===== src/rtl/param_interrupt_controller.sv =====
// param_interrupt_controller
//   Programmable interrupt controller with rotating priority, fully nested
//   servicing and a two-pulse CPU acknowledge that returns a vector.
//
// Ports
//   clock, reset_n            rising-edge clock, async active-low reset
//   irq_in[CHANNELS]          raw interrupt requests
//   cfg_wr + cfg_*            init strobe: trigger mode, auto-EOI, auto-rotate,
//                             vector base (low IDX_W bits ignored); clears state
//   mask_wr, mask_data        interrupt mask write (1 = masked)
//   eoi_wr, eoi_specific,     end-of-interrupt command (specific level or
//   eoi_level, eoi_rotate     highest in-service bit, optional rotate)
//   inta_n                    CPU acknowledge, active-low, two pulses
//   int_out                   registered interrupt request to CPU
//   vector_valid, vector_out  vector drive during the second acknowledge pulse
//   irr_out, isr_out, imr_out request, in-service and mask registers
//
// Acknowledge FSM
//   state | meaning
//   IDLE  | waiting for first inta_n falling edge
//   ACK1  | first pulse; ISR bit latched and ack_index captured on entry
//   GAP   | between pulses
//   ACK2  | second pulse; vector driven while inta_n is low
module param_interrupt_controller #(
    parameter int CHANNELS     = 8,
    parameter int VECTOR_WIDTH = 8,
    localparam int IDX_W       = $clog2(CHANNELS)
) (
    input  logic                    clock,
    input  logic                    reset_n,
    input  logic [CHANNELS-1:0]     irq_in,
    input  logic                    cfg_wr,
    input  logic                    cfg_level,
    input  logic                    cfg_auto_eoi,
    input  logic                    cfg_auto_rotate,
    input  logic [VECTOR_WIDTH-1:0] cfg_vector_base,
    input  logic                    mask_wr,
    input  logic [CHANNELS-1:0]     mask_data,
    input  logic                    eoi_wr,
    input  logic                    eoi_specific,
    input  logic [IDX_W-1:0]        eoi_level,
    input  logic                    eoi_rotate,
    input  logic                    inta_n,
    output logic                    int_out,
    output logic                    vector_valid,
    output logic [VECTOR_WIDTH-1:0] vector_out,
    output logic [CHANNELS-1:0]     irr_out,
    output logic [CHANNELS-1:0]     isr_out,
    output logic [CHANNELS-1:0]     imr_out
);

    typedef enum logic [1:0] {S_IDLE, S_ACK1, S_GAP, S_ACK2} state_t;

    state_t                         state, state_n;
    logic [CHANNELS-1:0]            irr, isr, imr, irq_q;
    logic [CHANNELS-1:0]            irr_n, isr_n, imr_n;
    logic [IDX_W-1:0]               lowest_prio, lp_n, ack_index, ack_index_n;
    logic                           spurious_q, spurious_n;
    logic                           level_q, auto_eoi_q, auto_rotate_q;
    logic [VECTOR_WIDTH-IDX_W-1:0]  base_hi;
    logic                           inta_q, int_q, int_n;
    logic                           inta_fall, inta_rise, ack_enter, ack_exit;
    logic                           cand_found, isr_found, qualify;
    logic [IDX_W-1:0]               cand_idx, isr_idx;
    logic [IDX_W:0]                 cand_pos, isr_pos;
    logic                           unused_base_bits;

    assign unused_base_bits = ^cfg_vector_base[IDX_W-1:0];

    // Walk channels from highest priority (lp+1) downward; pos is the rank
    // (0 = highest) so two searches can be compared for nesting.
    function automatic void prio_find(input  logic [CHANNELS-1:0] vec,
                                      input  logic [IDX_W-1:0]    lp,
                                      output logic                found,
                                      output logic [IDX_W-1:0]    idx,
                                      output logic [IDX_W:0]      pos);
        found = 1'b0;
        idx   = '0;
        pos   = '0;
        for (int k = 0; k < CHANNELS; k++) begin
            int               c;
            logic [IDX_W-1:0] ci;
            c = int'(lp) + 1 + k;
            if (c >= CHANNELS) c = c - CHANNELS;
            ci = IDX_W'(c);
            if (!found && vec[ci]) begin
                found = 1'b1;
                idx   = ci;
                pos   = (IDX_W+1)'(k);
            end
        end
    endfunction

    assign inta_fall = inta_q & ~inta_n;
    assign inta_rise = ~inta_q & inta_n;

    always_comb begin
        prio_find(irr & ~imr, lowest_prio, cand_found, cand_idx, cand_pos);
        prio_find(isr, lowest_prio, isr_found, isr_idx, isr_pos);
        qualify = cand_found && (!isr_found || (cand_pos < isr_pos));
    end

    always_ff @(posedge clock or negedge reset_n) begin
        if (!reset_n) state <= S_IDLE;
        else          state <= state_n;
    end

    always_comb begin
        state_n   = state;
        ack_enter = 1'b0;
        ack_exit  = 1'b0;
        case (state)
            S_IDLE: if (inta_fall) begin state_n = S_ACK1; ack_enter = 1'b1; end
            S_ACK1: if (inta_rise) state_n = S_GAP;
            S_GAP:  if (inta_fall) state_n = S_ACK2;
            S_ACK2: if (inta_rise) begin state_n = S_IDLE; ack_exit = 1'b1; end
            default: state_n = S_IDLE;
        endcase
        if (cfg_wr) begin
            state_n   = S_IDLE;
            ack_enter = 1'b0;
            ack_exit  = 1'b0;
        end
    end

    // Register updates. Order matters: EOI/auto-EOI clears are applied
    // before the ACK1 latch so a same-cycle set of the same bit wins.
    always_comb begin
        irr_n       = level_q ? irq_in : (irr | (irq_in & ~irq_q));
        isr_n       = isr;
        imr_n       = mask_wr ? mask_data : imr;
        lp_n        = lowest_prio;
        ack_index_n = ack_index;
        spurious_n  = spurious_q;
        int_n       = qualify && !ack_enter;

        if (eoi_wr) begin
            if (eoi_specific) begin
                if (int'(eoi_level) < CHANNELS) begin
                    isr_n[eoi_level] = 1'b0;
                    if (eoi_rotate) lp_n = eoi_level;
                end
            end else if (isr_found) begin
                isr_n[isr_idx] = 1'b0;
                if (eoi_rotate) lp_n = isr_idx;
            end
        end

        if (ack_exit && !spurious_q) begin
            if (auto_eoi_q)    isr_n[ack_index] = 1'b0;
            if (auto_rotate_q) lp_n = ack_index;
        end

        if (ack_enter) begin
            spurious_n  = !cand_found;
            ack_index_n = cand_found ? cand_idx : IDX_W'(CHANNELS-1);
            if (cand_found) begin
                isr_n[cand_idx] = 1'b1;
                irr_n[cand_idx] = 1'b0;
            end
        end

        if (cfg_wr) begin
            irr_n = '0;
            isr_n = '0;
            imr_n = '0;
            lp_n  = IDX_W'(CHANNELS-1);
            int_n = 1'b0;
        end
    end

    always_ff @(posedge clock or negedge reset_n) begin
        if (!reset_n) begin
            irr           <= '0;
            isr           <= '0;
            imr           <= '0;
            irq_q         <= '0;
            lowest_prio   <= IDX_W'(CHANNELS-1);
            ack_index     <= '0;
            spurious_q    <= 1'b0;
            level_q       <= 1'b0;
            auto_eoi_q    <= 1'b0;
            auto_rotate_q <= 1'b0;
            base_hi       <= '0;
            inta_q        <= 1'b1;
            int_q         <= 1'b0;
        end else begin
            irr         <= irr_n;
            isr         <= isr_n;
            imr         <= imr_n;
            irq_q       <= irq_in;
            lowest_prio <= lp_n;
            ack_index   <= ack_index_n;
            spurious_q  <= spurious_n;
            inta_q      <= inta_n;
            int_q       <= int_n;
            if (cfg_wr) begin
                level_q       <= cfg_level;
                auto_eoi_q    <= cfg_auto_eoi;
                auto_rotate_q <= cfg_auto_rotate;
                base_hi       <= cfg_vector_base[VECTOR_WIDTH-1:IDX_W];
            end
        end
    end

    assign vector_valid = (state == S_ACK2) && !inta_n;
    assign vector_out   = vector_valid ? {base_hi, ack_index} : '0;
    assign int_out      = int_q;
    assign irr_out      = irr;
    assign isr_out      = isr;
    assign imr_out      = imr;

endmodule

===== config.mk =====
export PLATFORM = ihp-sg13g2
export DESIGN_NAME = param_interrupt_controller
export DESIGN_NICKNAME = d
export VERILOG_FILES = /design/src/rtl/param_interrupt_controller.sv
export SDC_FILE = /design/constraint.sdc
export NUM_CORES = 1
export LEC_CHECK = 0
export ABC_AREA = 1
export BUFFER_PORTS_ARGS = -buffer_cell sg13g2_buf_2
export CAP_MARGIN = 0
export CORE_UTILIZATION = 50
export CTS_CLUSTER_SIZE = 6
export DETAILED_ROUTE_END_ITERATION = 8
export HOLD_SLACK_MARGIN = 0.12
export PLACE_DENSITY_LB_ADDON = 0.15
export SYNTH_ARGS = -nofsm -noshare
export SYNTH_HDL_FRONTEND = slang
export SYNTH_SLANG_ARGS = --single-unit

===== constraint.sdc =====
create_clock -name clock -period 3.3 [get_ports clock]
set_clock_uncertainty 0.2 [all_clocks]
set_input_delay 0 -clock clock [delete_from_list [all_inputs] [get_ports clock]]
set_output_delay 0 -clock clock [all_outputs]
set_load 0.1 [all_outputs]

After elaboration in Yosys (flattened, before gate mapping). Index checks and enable logic that the tools add are counted.

Bits in registers: 51. Output and inout port bits: 34. Logic and storage cells: 256.

Add/sub/neg operators: 16. Magnitude comparators: 25. Equality and inequality tests: 7. Mux-type cells: 131. Bitwise logic cells: 18. Reductions and logical operators: 45.

Operator list (count): $mux 8 (15); $mux 3 (33); $and 8x8->8 (6); $bmux 1 s3 (16); $lt 3x4->1 const B (12); $mux 4 (12); $not 8->8 (6); $mux 1 (45); $ge 5x4->1 const B (7); $sub 3x1->3 const B (8); $logic_and 1x1->1 (22); $add 4x3->5 const B (4); $logic_not 1->1 (19); $or 8x8->8 (2); $demux 1 s3 (4); $ge 3x1->1 const B (4); $ne 3x3->1 const B (4); $add 4x2->5 const B (2); $mux 2 (5); $pmux 2 s4 (1); $add 4x1->5 const B (1); $add 3x1->4 const B (1); $eq 2x2->1 const B (2); $ge 4x4->1 const B (1); other kinds (8) (10).

Depth between registers and ports, before layout. Gate-level depths: netlist of run 1.

Depth after elaboration: 43. Depth in mapped cells: 21. Gate-level depth less buffers: 21.

Worst setup path after synthesis of run 1. OpenSTA, ideal clock, no wires.

Path type: register to register. From: register imr[4], in the netlist imr_out[4]. To: register isr[3], in the netlist isr_out[3]. Arrival: 1.863 ns. Required time: 2.974 ns. Path slack: 1.111 ns. Stages on the path, launching flop included: 18. Path through: dfrbpq_1 inv_1 nand2_1 nand2_1 nor2b_1 nand2_1 nand2_2 o21ai_1 nand2_2 nor2_2 nand2_2 nor3_2 nand3b_1 a21oi_2 nor2_1 nor2_2 nand2_1 a21oi_2.

Word-level cells in the longest chain between the ends: 34. Elaborated cells on any way between the ends: 57. Classes of those cells: order compare (2); mux (37); bitwise (3); reduce/logical (15).

RTL lines: start: declaration (RTL line 55) `logic [CHANNELS-1:0] irr, isr, imr, irq_q;`; start signal: assignment (RTL line 190) `imr <= imr_n;`; $not 8->8 (*) (RTL line 98) `prio_find(irr & ~imr, lowest_prio, cand_found, cand_idx, cand_pos);`; $and 8x8->8 (*) (RTL line 98); $bmux 1 s3 (RTL line 86) `if (!found && vec[ci]) begin`; $mux 1 (not written as such) (RTL line 86); $mux 1 (RTL line 86); $logic_not 1->1 (RTL line 86); $logic_and 1x1->1 (RTL line 86); $mux 1 (RTL line 86); (+19 left out); $logic_and 1x1->1 (not written as such) (RTL line 158) `isr_n[cand_idx] = 1'b1;`; $mux 1 (not written as such) (RTL line 158); $demux 1 s3 (RTL line 158); $or 8x8->8 (no line); $mux 8 (*) (RTL line 157) `if (cand_found) begin`; $mux 8 (*) (RTL line 154) `if (ack_enter) begin`; $mux 8 (*) (RTL line 163) `if (cfg_wr) begin`; net isr_n[3] (RTL line 56) `logic [CHANNELS-1:0] irr_n, isr_n, imr_n;`; end signal: assignment (RTL line 189) `isr <= isr_n;`; end: declaration (RTL line 55).

Mark *: on every way through the listed nets, which the timed path passes. The rest lies on a longest branch. The select of a mux whose other input is x is not followed. A chain may end at the register's enable or synchronous reset.

Final worst setup path of run 1.
From: register lowest_prio[0]. To: register lowest_prio[2].

Word-level cells in the longest chain between the ends: 34. Elaborated cells on any way between the ends: 85. Classes of those cells: add/sub (16); order compare (8); mux (47); reduce/logical (14).

RTL lines: start: declaration (RTL line 57) `logic [IDX_W-1:0] lowest_prio, lp_n, ack_index, ack_index_n;`; start signal: assignment (RTL line 178) `lowest_prio <= IDX_W'(CHANNELS-1);`; start signal: assignment (RTL line 192) `lowest_prio <= lp_n;`; $add 3x1->4 (*) (RTL line 83) `c = int'(lp) + 1 + k;`; parallel branches: the longest is 27 deep, another holds $add 4x1->5; $mux 3 (*) (RTL line 143) `end else if (isr_found) begin`; $mux 3 (*) (RTL line 138) `if (eoi_specific) begin`; $mux 3 (*) (RTL line 137) `if (eoi_wr) begin`; $mux 3 (RTL line 151) `if (auto_rotate_q) lp_n = ack_index;`; $mux 3 (*) (RTL line 149) `if (ack_exit && !spurious_q) begin`; $mux 3 (*) (RTL line 163).

Mark *: on every way between the ends. The select of a mux whose other input is x is not followed.

==> impl_metrics.tcl, run 1 <==
set metrics [dict create \
    cp.required_ps 3220 \
    slowest_stage "dlygate4sd3_1" \
    startpoint "lowest_prio[0]" \
    vias_per_cell 5.80 \
    finalInstanceArea_um2 9000 \
    synth-seq-cells 51 \
    hold_ws_ps 115 \
    core.rowCount 30 \
    final-max-slew-violation-count 0 \
    dr.pass1.iters 4 \
    regToRegStartpoint "lowest_prio[0]" \
    crit_family "simple AND/OR/NAND/NOR gates" \
    antennaDiodeCount 0 \
    dieArea_um2 23000 \
    syn_area_um2 6820 \
    io_pins 72 \
    p_leak_nw 328 \
    cts_tree "done" \
    layoutNonFillerInstCount 743 \
    core_um2 13200 \
    dp_cells 640 \
    path_clk_slew_ps 50 \
    ys_top_cells_by_area "dfrbpq_1 (37%), nand2_1 (15%), nor2_1 (6.9%)" \
    route.metal4.wl_um 817 \
    cts_buffers 9 \
    dp_hpwl_um 12200 \
    avgRoutedWirePerCell_um 22.9 \
    dr.first_iter.drc_count 296 \
    overflow 0 \
    worstSetupStartpointType "register" \
    well_tap_count 0 \
    irDropWorstVdd_uv 2770 \
    post-route-min-period_ps 2980 \
    grt_max_degree 9 \
    rsz0062_at_grt "false" \
    powerDensity_nw_per_um2 218 \
    wl_um 17000 \
    cp_data_arrival_time_ps 2900 \
    syn_to_final_growth_pct 32.0 \
    route.antenna.remaining_nets 0 \
    gp_congestion 0.493 \
    netlist.area_leader.share 0.367 \
    yosysUniqueCellTypes 33 \
    syn-num-nets 602 \
    wl_metal2_um 9300 \
    synth_area_leader_cell "dfrbpq_1" \
    finalSetupViolations 0 \
    placed_area_um2 7390 \
    timing.fmax_ghz 0.336 \
    grt_usage 0.0996 \
    path_max_fanout 8 \
    tns_ps 0 \
    htreeDepth 3 \
    numPortBuffers 68 \
    wl_metal3_um 6900 \
    ys_warn_count 1 \
    cp-end-kind "register" \
    seq_area_frac_synth 0.367 \
    fin_crit_sh 0.902 \
    relSlewSlack 0.850 \
    outcome "finished clean" \
    path_class "reg2reg" \
    cpPeakStageDelay_ps 410 \
    die_h_um 152 \
    path_cells "buf_2 -> xnor2_1 -> buf_1 -> nand2_1 -> nand3_1 -> nand2_2 -> nor2_2 -> nand3_1 -> nor3_2 -> and2_1 -> nand2_1 -> nand2_1 -> inv_1 -> o21ai_1 -> nand3_1 -> dlygate4sd3_1 -> a21oi_1" \
    hp-class "reg2reg" \
    hold_violations 0 \
    grt_pass1_vias 4242 \
    hp-start "spurious_q" \
    worst_pin_slew_ps 376 \
    clock-sinks 51 \
    initial_core_util 0.517 \
    syn_area_per_cell_um2 12.1 \
    cap_violations 0 \
    critPathBufInv 4 \
    grt_antenna_before_repair 0 \
    fin_nets 778 \
    die_w_um 152 \
    cts.path.max_buffers 2 \
    vias 4310 \
    clk_latency_ps 240 \
    final_core_util 0.683 \
    root_buffer "buf_4" \
    drv_fanout 0 \
    drc 0 \
    drive_gt1_frac 0.160 \
    grt_pass1_wl_um 26900 \
    netlist_instances 564 \
    cts.repair.resized 0 \
]
## logic make-up (layout without fill, tap and decap cells)
kind of cell	Yosys count	in the layout	share of synthesized area
compound gates	103	103	0.150
xor+xnor	5	5	0.0106
buf+inv	87	266	0.0902
flops	51	51	0.367
mux	1	1	0.00266
simple gates	317	317	0.380
## synth_stat cells, drive strengths merged
cell,n
nor2,73
xnor2,3
nor4,1
nand3b,2
buf,15
nor3,10
mux2,1
and3,2
nor2b,9
nand2,160
a21oi,49
xor2,2
nand4,2
o21ai,37
and2,3
dfrbpq,51
or4,1
a21o,6
nand3,46
inv,72
nand2b,8
a22oi,11
## worst min-delay path: cells and delay by family (launching register included)
family,cells,cell delay [ps]
DFF,1,190
AOI/OAI and AO/OA,1,60
buffers and inverters,1,30
## area by class of cell
cell class | instances | area, um2
clock buffer | 9 | 131
clock inverter | 5 | 27.2
fill | 651 | 4170
inverter | 72 | 399
multi-input combinational | 426 | 3700
sequential | 51 | 2500
timing repair buffer | 180 | 2240
## path summary, 6_finish.rpt
check | endpoint | slack (ps) | cells after the start
min in group asynchronous | auto_rotate_q | 160 | 2
min reg2reg | spurious_q | 110 | 2
max in group asynchronous | imr_out[5] | 1970 | 5
min | spurious_q | 110 | 2
max | lowest_prio[2] | 320 | 17
max reg2reg | lowest_prio[2] | 320 | 17
## layer usage
metal / GRT usage / up-vias / share of wire
Metal5: 0 / - / 0.0010
Metal4: 0.000591 / 2 / 0.048
Metal3: 0.142 / 139 / 0.41
Metal2: 0.273 / 1960 / 0.55
Metal1: - / 2209 / -
## flip-flops by register name, summed over array words and instances (netlist names), 2 cells and up
register     count
state            2
ack_index        3
irq_q            8
isr_out          8
base_hi          5
imr_out          8
lowest_prio      3
irr_out          8
## stage by stage
stage / total power [mW] / setup WS, ps
finish: 1.97 / 322
global route: 2.07 / 34.3
CTS: 1.95 / 369
detailed placement: 1.64 / 701
global placement: 1.63 / 743
floorplan: 1.48 / 1110
## placed cells by master, fill, tap and decap left out, drive strengths merged
| cell | n |
|---|---|
| a21o | 6 |
| a21oi | 49 |
| a22oi | 11 |
| and2 | 3 |
| and3 | 2 |
| buf | 100 |
| dfrbpq | 51 |
| dlygate4sd3 | 89 |
| inv | 77 |
| mux2 | 1 |
| nand2 | 160 |
| nand2b | 8 |
| nand3 | 46 |
| nand3b | 2 |
| nand4 | 2 |
| nor2 | 73 |
| nor2b | 9 |
| nor3 | 10 |
| nor4 | 1 |
| o21ai | 37 |
| or4 | 1 |
| xnor2 | 3 |
| xor2 | 2 |
## timing repair
action | in CTS | in global routing
endpoints found under the hold margin | 66 | 0
hold buffers | 89 | 0
setup buffers | 0 | 0
## report_power, final
part / total, mW / internal, mW / switching [mW]
Combinational: 0.788 / 0.290 / 0.498
Sequential: 0.935 / 0.906 / 0.0288
Clock: 0.243 / 0.105 / 0.137
Power figures use the tool's default switching activity.
==> inputs of run 2 (changes only) <==
--- a/config.mk
+++ b/config.mk
@@ -6,7 +6,7 @@
 export NUM_CORES = 1
 export LEC_CHECK = 0
 export ABC_AREA = 1
-export BUFFER_PORTS_ARGS = -buffer_cell sg13g2_buf_2
+export BUFFER_PORTS_ARGS = -buffer_cell sg13g2_buf_4
 export CAP_MARGIN = 0
 export CORE_UTILIZATION = 50
 export CTS_CLUSTER_SIZE = 6
==> run 2 against run 1 <==
  * Non-clock buffer count grew 3
  * Die area is the same
  * Global-route usage grew 0.16 points
  * Sequential power is essentially flat
  * Register-to-register slack lost 120 ps
  * Critical endpoint unchanged
==> impl_metrics.tcl, run 2 (same netlist as run 1, synthesis figures left out) <==
set metrics [dict create \
    outcome "finished clean" \
    comb_power_share 0.410 \
    root_buffer "buf_4" \
    grt_pass1_vias 4301 \
    cts_tree "done" \
    total_power_mw 1.99 \
    worst_pin_slew_ps 319 \
    irDropWorstVdd_uv 3990 \
    critPathBufInv 5 \
    grt_usage 0.101 \
    setup_slack_ps 202 \
    initial_core_util 0.517 \
    core.rowCount 30 \
    htreeDepth 3 \
    path_class "reg2reg" \
    clk_latency_ps 230 \
    cap_violations 0 \
    worstSetupStartpointType "register" \
    cp.required_ps 3210 \
    well_tap_count 0 \
    vias 4408 \
    powerDensity_nw_per_um2 213 \
    final-max-slew-violation-count 0 \
    syn_to_final_growth_pct 37.6 \
    path_cells "buf_2 -> xnor2_1 -> buf_1 -> nand2_1 -> nand3_1 -> nand2_2 -> nor2_2 -> nand3_1 -> nor3_2 -> and2_1 -> nand2_1 -> nand2_1 -> inv_1 -> a21oi_1 -> dlygate4sd3_1 -> o21ai_1 -> dlygate4sd3_1 -> nand3_1 -> a21oi_1" \
    finalSetupViolations 0 \
    dr.first_iter.drc_count 371 \
    drv_fanout 0 \
    final_common_cell "nand2_1" \
    route.antenna.remaining_nets 0 \
    vias_per_cell 5.91 \
    wl_metal3_um 6760 \
    grt_max_degree 9 \
    p_leak_nw 318 \
    wl_um 17000 \
    antennaDiodeCount 0 \
    rsz0062_at_grt "false" \
    power.switching_uw 667 \
    core_um2 13200 \
    path_clk_slew_ps 50 \
    fin_crit_sh 0.939 \
    die_w_um 152 \
    avgRoutedWirePerCell_um 22.8 \
    timing.fmax_ghz 0.323 \
    cp_data_arrival_time_ps 3010 \
    grt_pass1_wl_um 27400 \
    final_cell_mix "nand2_1 (144), dlygate4sd3_1 (87), buf_4 (77)" \
    route.metal4.wl_um 916 \
    relSlewSlack 0.873 \
    post-route-min-period_ps 3100 \
    gp_congestion 0.500 \
    numPortBuffers 68 \
    crit_family "buffers and inverters" \
    seqPwrFrac 0.469 \
    fin_nets 781 \
    hold_violations 0 \
    cpPeakStageDelay_ps 390 \
    clock-sinks 51 \
    path_max_fanout 7 \
    pre_cts_ws_ps 704 \
    grt_antenna_before_repair 0 \
    die_h_um 152 \
    p_int_mw 1.33 \
    cp-end-kind "register" \
    tns_ps 0 \
    slowest_stage "dlygate4sd3_1" \
    overflow 0 \
    wl_metal2_um 9290 \
    cts_buffers 9 \
    io_pins 72 \
    hp-class "reg2reg" \
    dp_hpwl_um 12200 \
    drc 0 \
    cts.path.max_buffers 2 \
    dr.pass1.iters 5 \
    drive_gt1_frac 0.165 \
    pwr-share-clk 0.121 \
    dieArea_um2 23000 \
    netSwitchingFraction 0.334 \
]
[run 2: cell types whose count changed in the layout (fill, tap and decap cells not counted), sizes merged]
cell         change
buf              +5
dlygate4sd3      -2
[run 2: layer usage]
metal,vias to the layer above,share of wire,GRT usage
Metal5,-,0.0018,0
Metal4,4,0.054,0.00315
Metal3,162,0.40,0.146
Metal2,2032,0.55,0.272
Metal1,2210,-,-
[run 2: repair_timing]
item,4_1_cts,5_1_grt
endpoints found under the setup margin,0,1
setup buffers,0,4
resized for setup,0,4
hold endpoints to repair,60,0
hold buffers,87,0
[run 2: worst paths after layout]
kind                       cells after the start      startpoint              to  slack (ps)
max                                           19  lowest_prio[0]  lowest_prio[2]         200
min                                            2        state[1]        state[1]         130
max reg2reg                                   19  lowest_prio[0]  lowest_prio[2]         200
min reg2reg                                    2        state[1]        state[1]         130
max in group asynchronous                      6         reset_n      isr_out[7]        1900
min in group asynchronous                      3         reset_n      base_hi[1]         320
[run 2: final cells by class]
class / instances / area (um2)
multi-input cells: 426 / 3700
clock buffers: 9 / 131
flip-flops and latches: 51 / 2500
repair buffers: 183 / 2620
clock inverters: 5 / 27.2
inverters: 72 / 401
fillers: 603 / 3790
[run 2: through the flow]
stage	hold slack, ps	util	cell area (um2)	std cells
6_report	126	0.712	9380	746
5_1_grt	149	0.712	9380	746
4_1_cts	125	0.709	9340	742
3_5_place_dp	-103	0.589	7760	641
3_3_place_gp	-104	0.589	7760	641
2_1_floorplan	-168	-	6820	564
[run 2: tightest hold or removal path, cell delays in order (launching register included)]
cell and delay, ps:
dfrbpq_1 190, inv_1 50, a21oi_1 60
[run 2: power groups by stage]
stage	clock network (mW)	logic (mW)	registers (mW)
3_5_place_dp	0	0.715	0.946
2_1_floorplan	0	0.469	1.01
5_1_grt	0.265	0.895	0.940
4_1_cts	0.244	0.795	0.935
3_3_place_gp	0	0.702	0.945
6_report	0.241	0.818	0.935
==> inputs of run 3 (changes only) <==
--- a/config.mk
+++ b/config.mk
@@ -5,9 +5,9 @@
 export SDC_FILE = /design/constraint.sdc
 export NUM_CORES = 1
 export LEC_CHECK = 0
-export ABC_AREA = 1
 export BUFFER_PORTS_ARGS = -buffer_cell sg13g2_buf_4
 export CAP_MARGIN = 0
+export CORE_MARGIN = 17
 export CORE_UTILIZATION = 50
 export CTS_CLUSTER_SIZE = 6
 export DETAILED_ROUTE_END_ITERATION = 8
==> run 3 against run 2 <==
  * Sequential power up 3.4%
  * Clock-buffer cell count unchanged
  * First-iteration DRC count is 18% higher
  * Hold slack got worse by 6.4 ps
  * Cell count is 4.8% higher
  * Highest routed layer unchanged
  * Synthesized area increased by 34%
==> impl_metrics.tcl, run 3 <==
set metrics [dict create \
    hold_ws_ps 120 \
    wl_um 22400 \
    hold_depth 1 \
    cp.required_ps 3210 \
    power.switching_uw 781 \
    syn_to_final_growth_pct 23.8 \
    worstSetupStartpointType "register" \
    path_clk_slew_ps 50 \
    wl_metal3_um 9720 \
    path_class "reg2reg" \
    synth-seq-cells 51 \
    p_int_mw 1.48 \
    powerDensity_nw_per_um2 200 \
    netlist.area_leader.share 0.273 \
    hold_violations 0 \
    antennaDiodeCount 0 \
    syn-num-nets 647 \
    netSwitchingFraction 0.346 \
    dr.pass1.iters 5 \
    crit_family "buffers and inverters" \
    cap_violations 0 \
    synth_area_leader_cell "dfrbpq_1" \
    drc 0 \
    worst-path-stages 11 \
    hp-class "reg2reg" \
    slowest_stage "dlygate4sd3_1" \
    timing.fmax_ghz 0.318 \
    synth_flop_cell "dfrbpq_1" \
    regToRegStartpoint "lowest_prio[1]" \
    die_w_um 169 \
    ys_top_cells_by_area "dfrbpq_1 (27%), mux4_1 (11%), mux2_1 (7.0%)" \
    fin_nets 817 \
    cts.repair.resized 0 \
    irDropWorstVdd_uv 4570 \
    grt_max_degree 9 \
    fillers 903 \
    seq_area_frac_synth 0.273 \
    comb_power_share 0.465 \
    cp_data_arrival_time_ps 3060 \
    clock-sinks 51 \
    min_to "base_hi[4]" \
    seqPwrFrac 0.428 \
    rsz0062_at_grt "false" \
    syn_area_um2 9140 \
    dr.first_iter.drc_count 437 \
    die_h_um 169 \
    dp_hpwl_um 16900 \
    final_common_cell "buf_4" \
    grt_pass1_wl_um 35600 \
    startpoint "lowest_prio[1]" \
    cpPeakStageDelay_ps 410 \
    finalSetupViolations 0 \
    pwr-share-clk 0.108 \
    path_max_fanout 8 \
    cts.path.max_buffers 2 \
    final-max-slew-violation-count 0 \
    yosysUniqueCellTypes 38 \
    cts_tree "done" \
    tns_ps 0 \
    netlist_instances 609 \
    overflow 0 \
    r2r_end "lowest_prio[2]" \
    relSlewSlack 0.848 \
    fin_crit_sh 0.954 \
    vias_per_cell 6.84 \
    cts_buffers 9 \
    root_buffer "buf_4" \
    initial_core_util 0.512 \
    post-route-min-period_ps 3150 \
    regArea_um2 2500 \
    grt_antenna_before_repair 0 \
    htreeDepth 3 \
    ys_warn_count 1 \
    final_cell_mix "buf_4 (77), dlygate4sd3_1 (71), buf_1 (67)" \
    numPortBuffers 68 \
    hp-start "base_hi[4]" \
    grt_pass1_vias 5338 \
    r2r_slack_ps 150 \
    avgRoutedWirePerCell_um 28.7 \
    outcome "finished clean" \
    critPathBufInv 4 \
    route.antenna.remaining_nets 0 \
    dieArea_um2 28600 \
    route.metal4.wl_um 775 \
    drive_gt1_frac 0.121 \
    io_pins 72 \
    synth_common_cells "a21oi_1 (51), dfrbpq_1 (51), nand2_1 (49)" \
    p_leak_nw 491 \
    multi_input_area_um2 5860 \
    syn_area_per_cell_um2 15.0 \
    worst_pin_slew_ps 382 \
    core_um2 17800 \
    wl_metal2_um 11900 \
    path_cells "buf_1 -> buf_1 -> mux4_1 -> a21o_1 -> a221oi_1 -> or4_1 -> and4_1 -> a221oi_1 -> dlygate4sd3_1 -> nor3_1 -> dlygate4sd3_1" \
    gp_congestion 0.518 \
    well_tap_count 0 \
    r2r_cells 11 \
    core.rowCount 35 \
    drv_fanout 0 \
    vias 5351 \
    cp-end-kind "register" \
    grt_usage 0.106 \
    clk_latency_ps 230 \
]
run 3: cell types whose count changed after synthesis, sizes merged, moves of 17 or more:
cell / before / now
a221oi: 0 / 29
and2: 3 / 29
buf: 15 / 49
inv: 72 / 26
mux2: 1 / 38
mux4: 0 / 27
nand2: 160 / 50
nand2b: 8 / 36
nand3: 46 / 19
nor2: 73 / 26
nor2b: 9 / 26
run 3: worst max-delay path by stage:
stage,end,slack (ps)
final,lowest_prio[2],150
after global routing,lowest_prio[2],6
after CTS,lowest_prio[2],140
after detailed placement,isr_out[1],560
after global placement,isr_out[1],620
after floorplan,isr_out[5],1080
run 3: kinds of logic (layout without fill, tap and decap cells):
family | Yosys count | in the layout | synth area share
and+or+nand+nor | 260 | 260 | 0.265
buffers and inverters | 75 | 248 | 0.0850
DFF | 51 | 51 | 0.273
muxes | 65 | 65 | 0.189
xor gates and xnor gates | 4 | 4 | 0.00636
AOI/OAI and AO/OA | 154 | 154 | 0.181
run 3: per-layer routing:
metal,GRT usage,share of wire,vias up
Metal4,0.00333,0.035,2
Metal2,0.272,0.53,2545
Metal5,0,0.00027,-
Metal3,0.161,0.43,161
Metal1,-,-,2643
run 3: timing repair:
action	4_1_cts	5_1_grt
hold endpoints to repair	66	0
setup buffers	0	6
hold buffers	71	0
setup endpoints to repair	0	1
run 3: area by class of cell:
type	count	share of cell area
Multi-Input combinational cell	483	0.518
Clock buffer	9	0.0115
Clock inverter	5	0.00241
Inverter	26	0.0128
Sequential cell	51	0.221
Timing Repair Buffer	208	0.234
run 3: worst register-to-register path: stages (launching register included):
cell and delay, ps:
dfrbpq_1 290, buf_1 180, buf_1 280, mux4_1 370, a21o_1 150, a221oi_1 130
or4_1 130, and4_1 260, a221oi_1 100, dlygate4sd3_1 410, nor3_1 110, dlygate4sd3_1 410
run 3: through the flow:
| step | worst slack, ps | util | cells | area, um2 | total power, mW |
|---|---|---|---|---|---|
| floorplan | 1080 | - | 609 | 9140 | 1.72 |
| global placement | 616 | 0.558 | 691 | 9950 | 1.91 |
| detailed placement | 558 | 0.558 | 691 | 9950 | 1.93 |
| CTS | 138 | 0.631 | 776 | 11300 | 2.22 |
| global route | 5.90 | 0.634 | 782 | 11300 | 2.37 |
| finish | 152 | 0.634 | 782 | 11300 | 2.26 |
run 3: power by group through the flow:
stage	Clock, mW	Sequential [mW]	Combinational (mW)
after CTS	0.247	0.967	1.01
after floorplan	0	1.05	0.670
final	0.244	0.967	1.05
after global routing	0.274	0.974	1.13
after detailed placement	0	0.978	0.948
after global placement	0	0.977	0.932
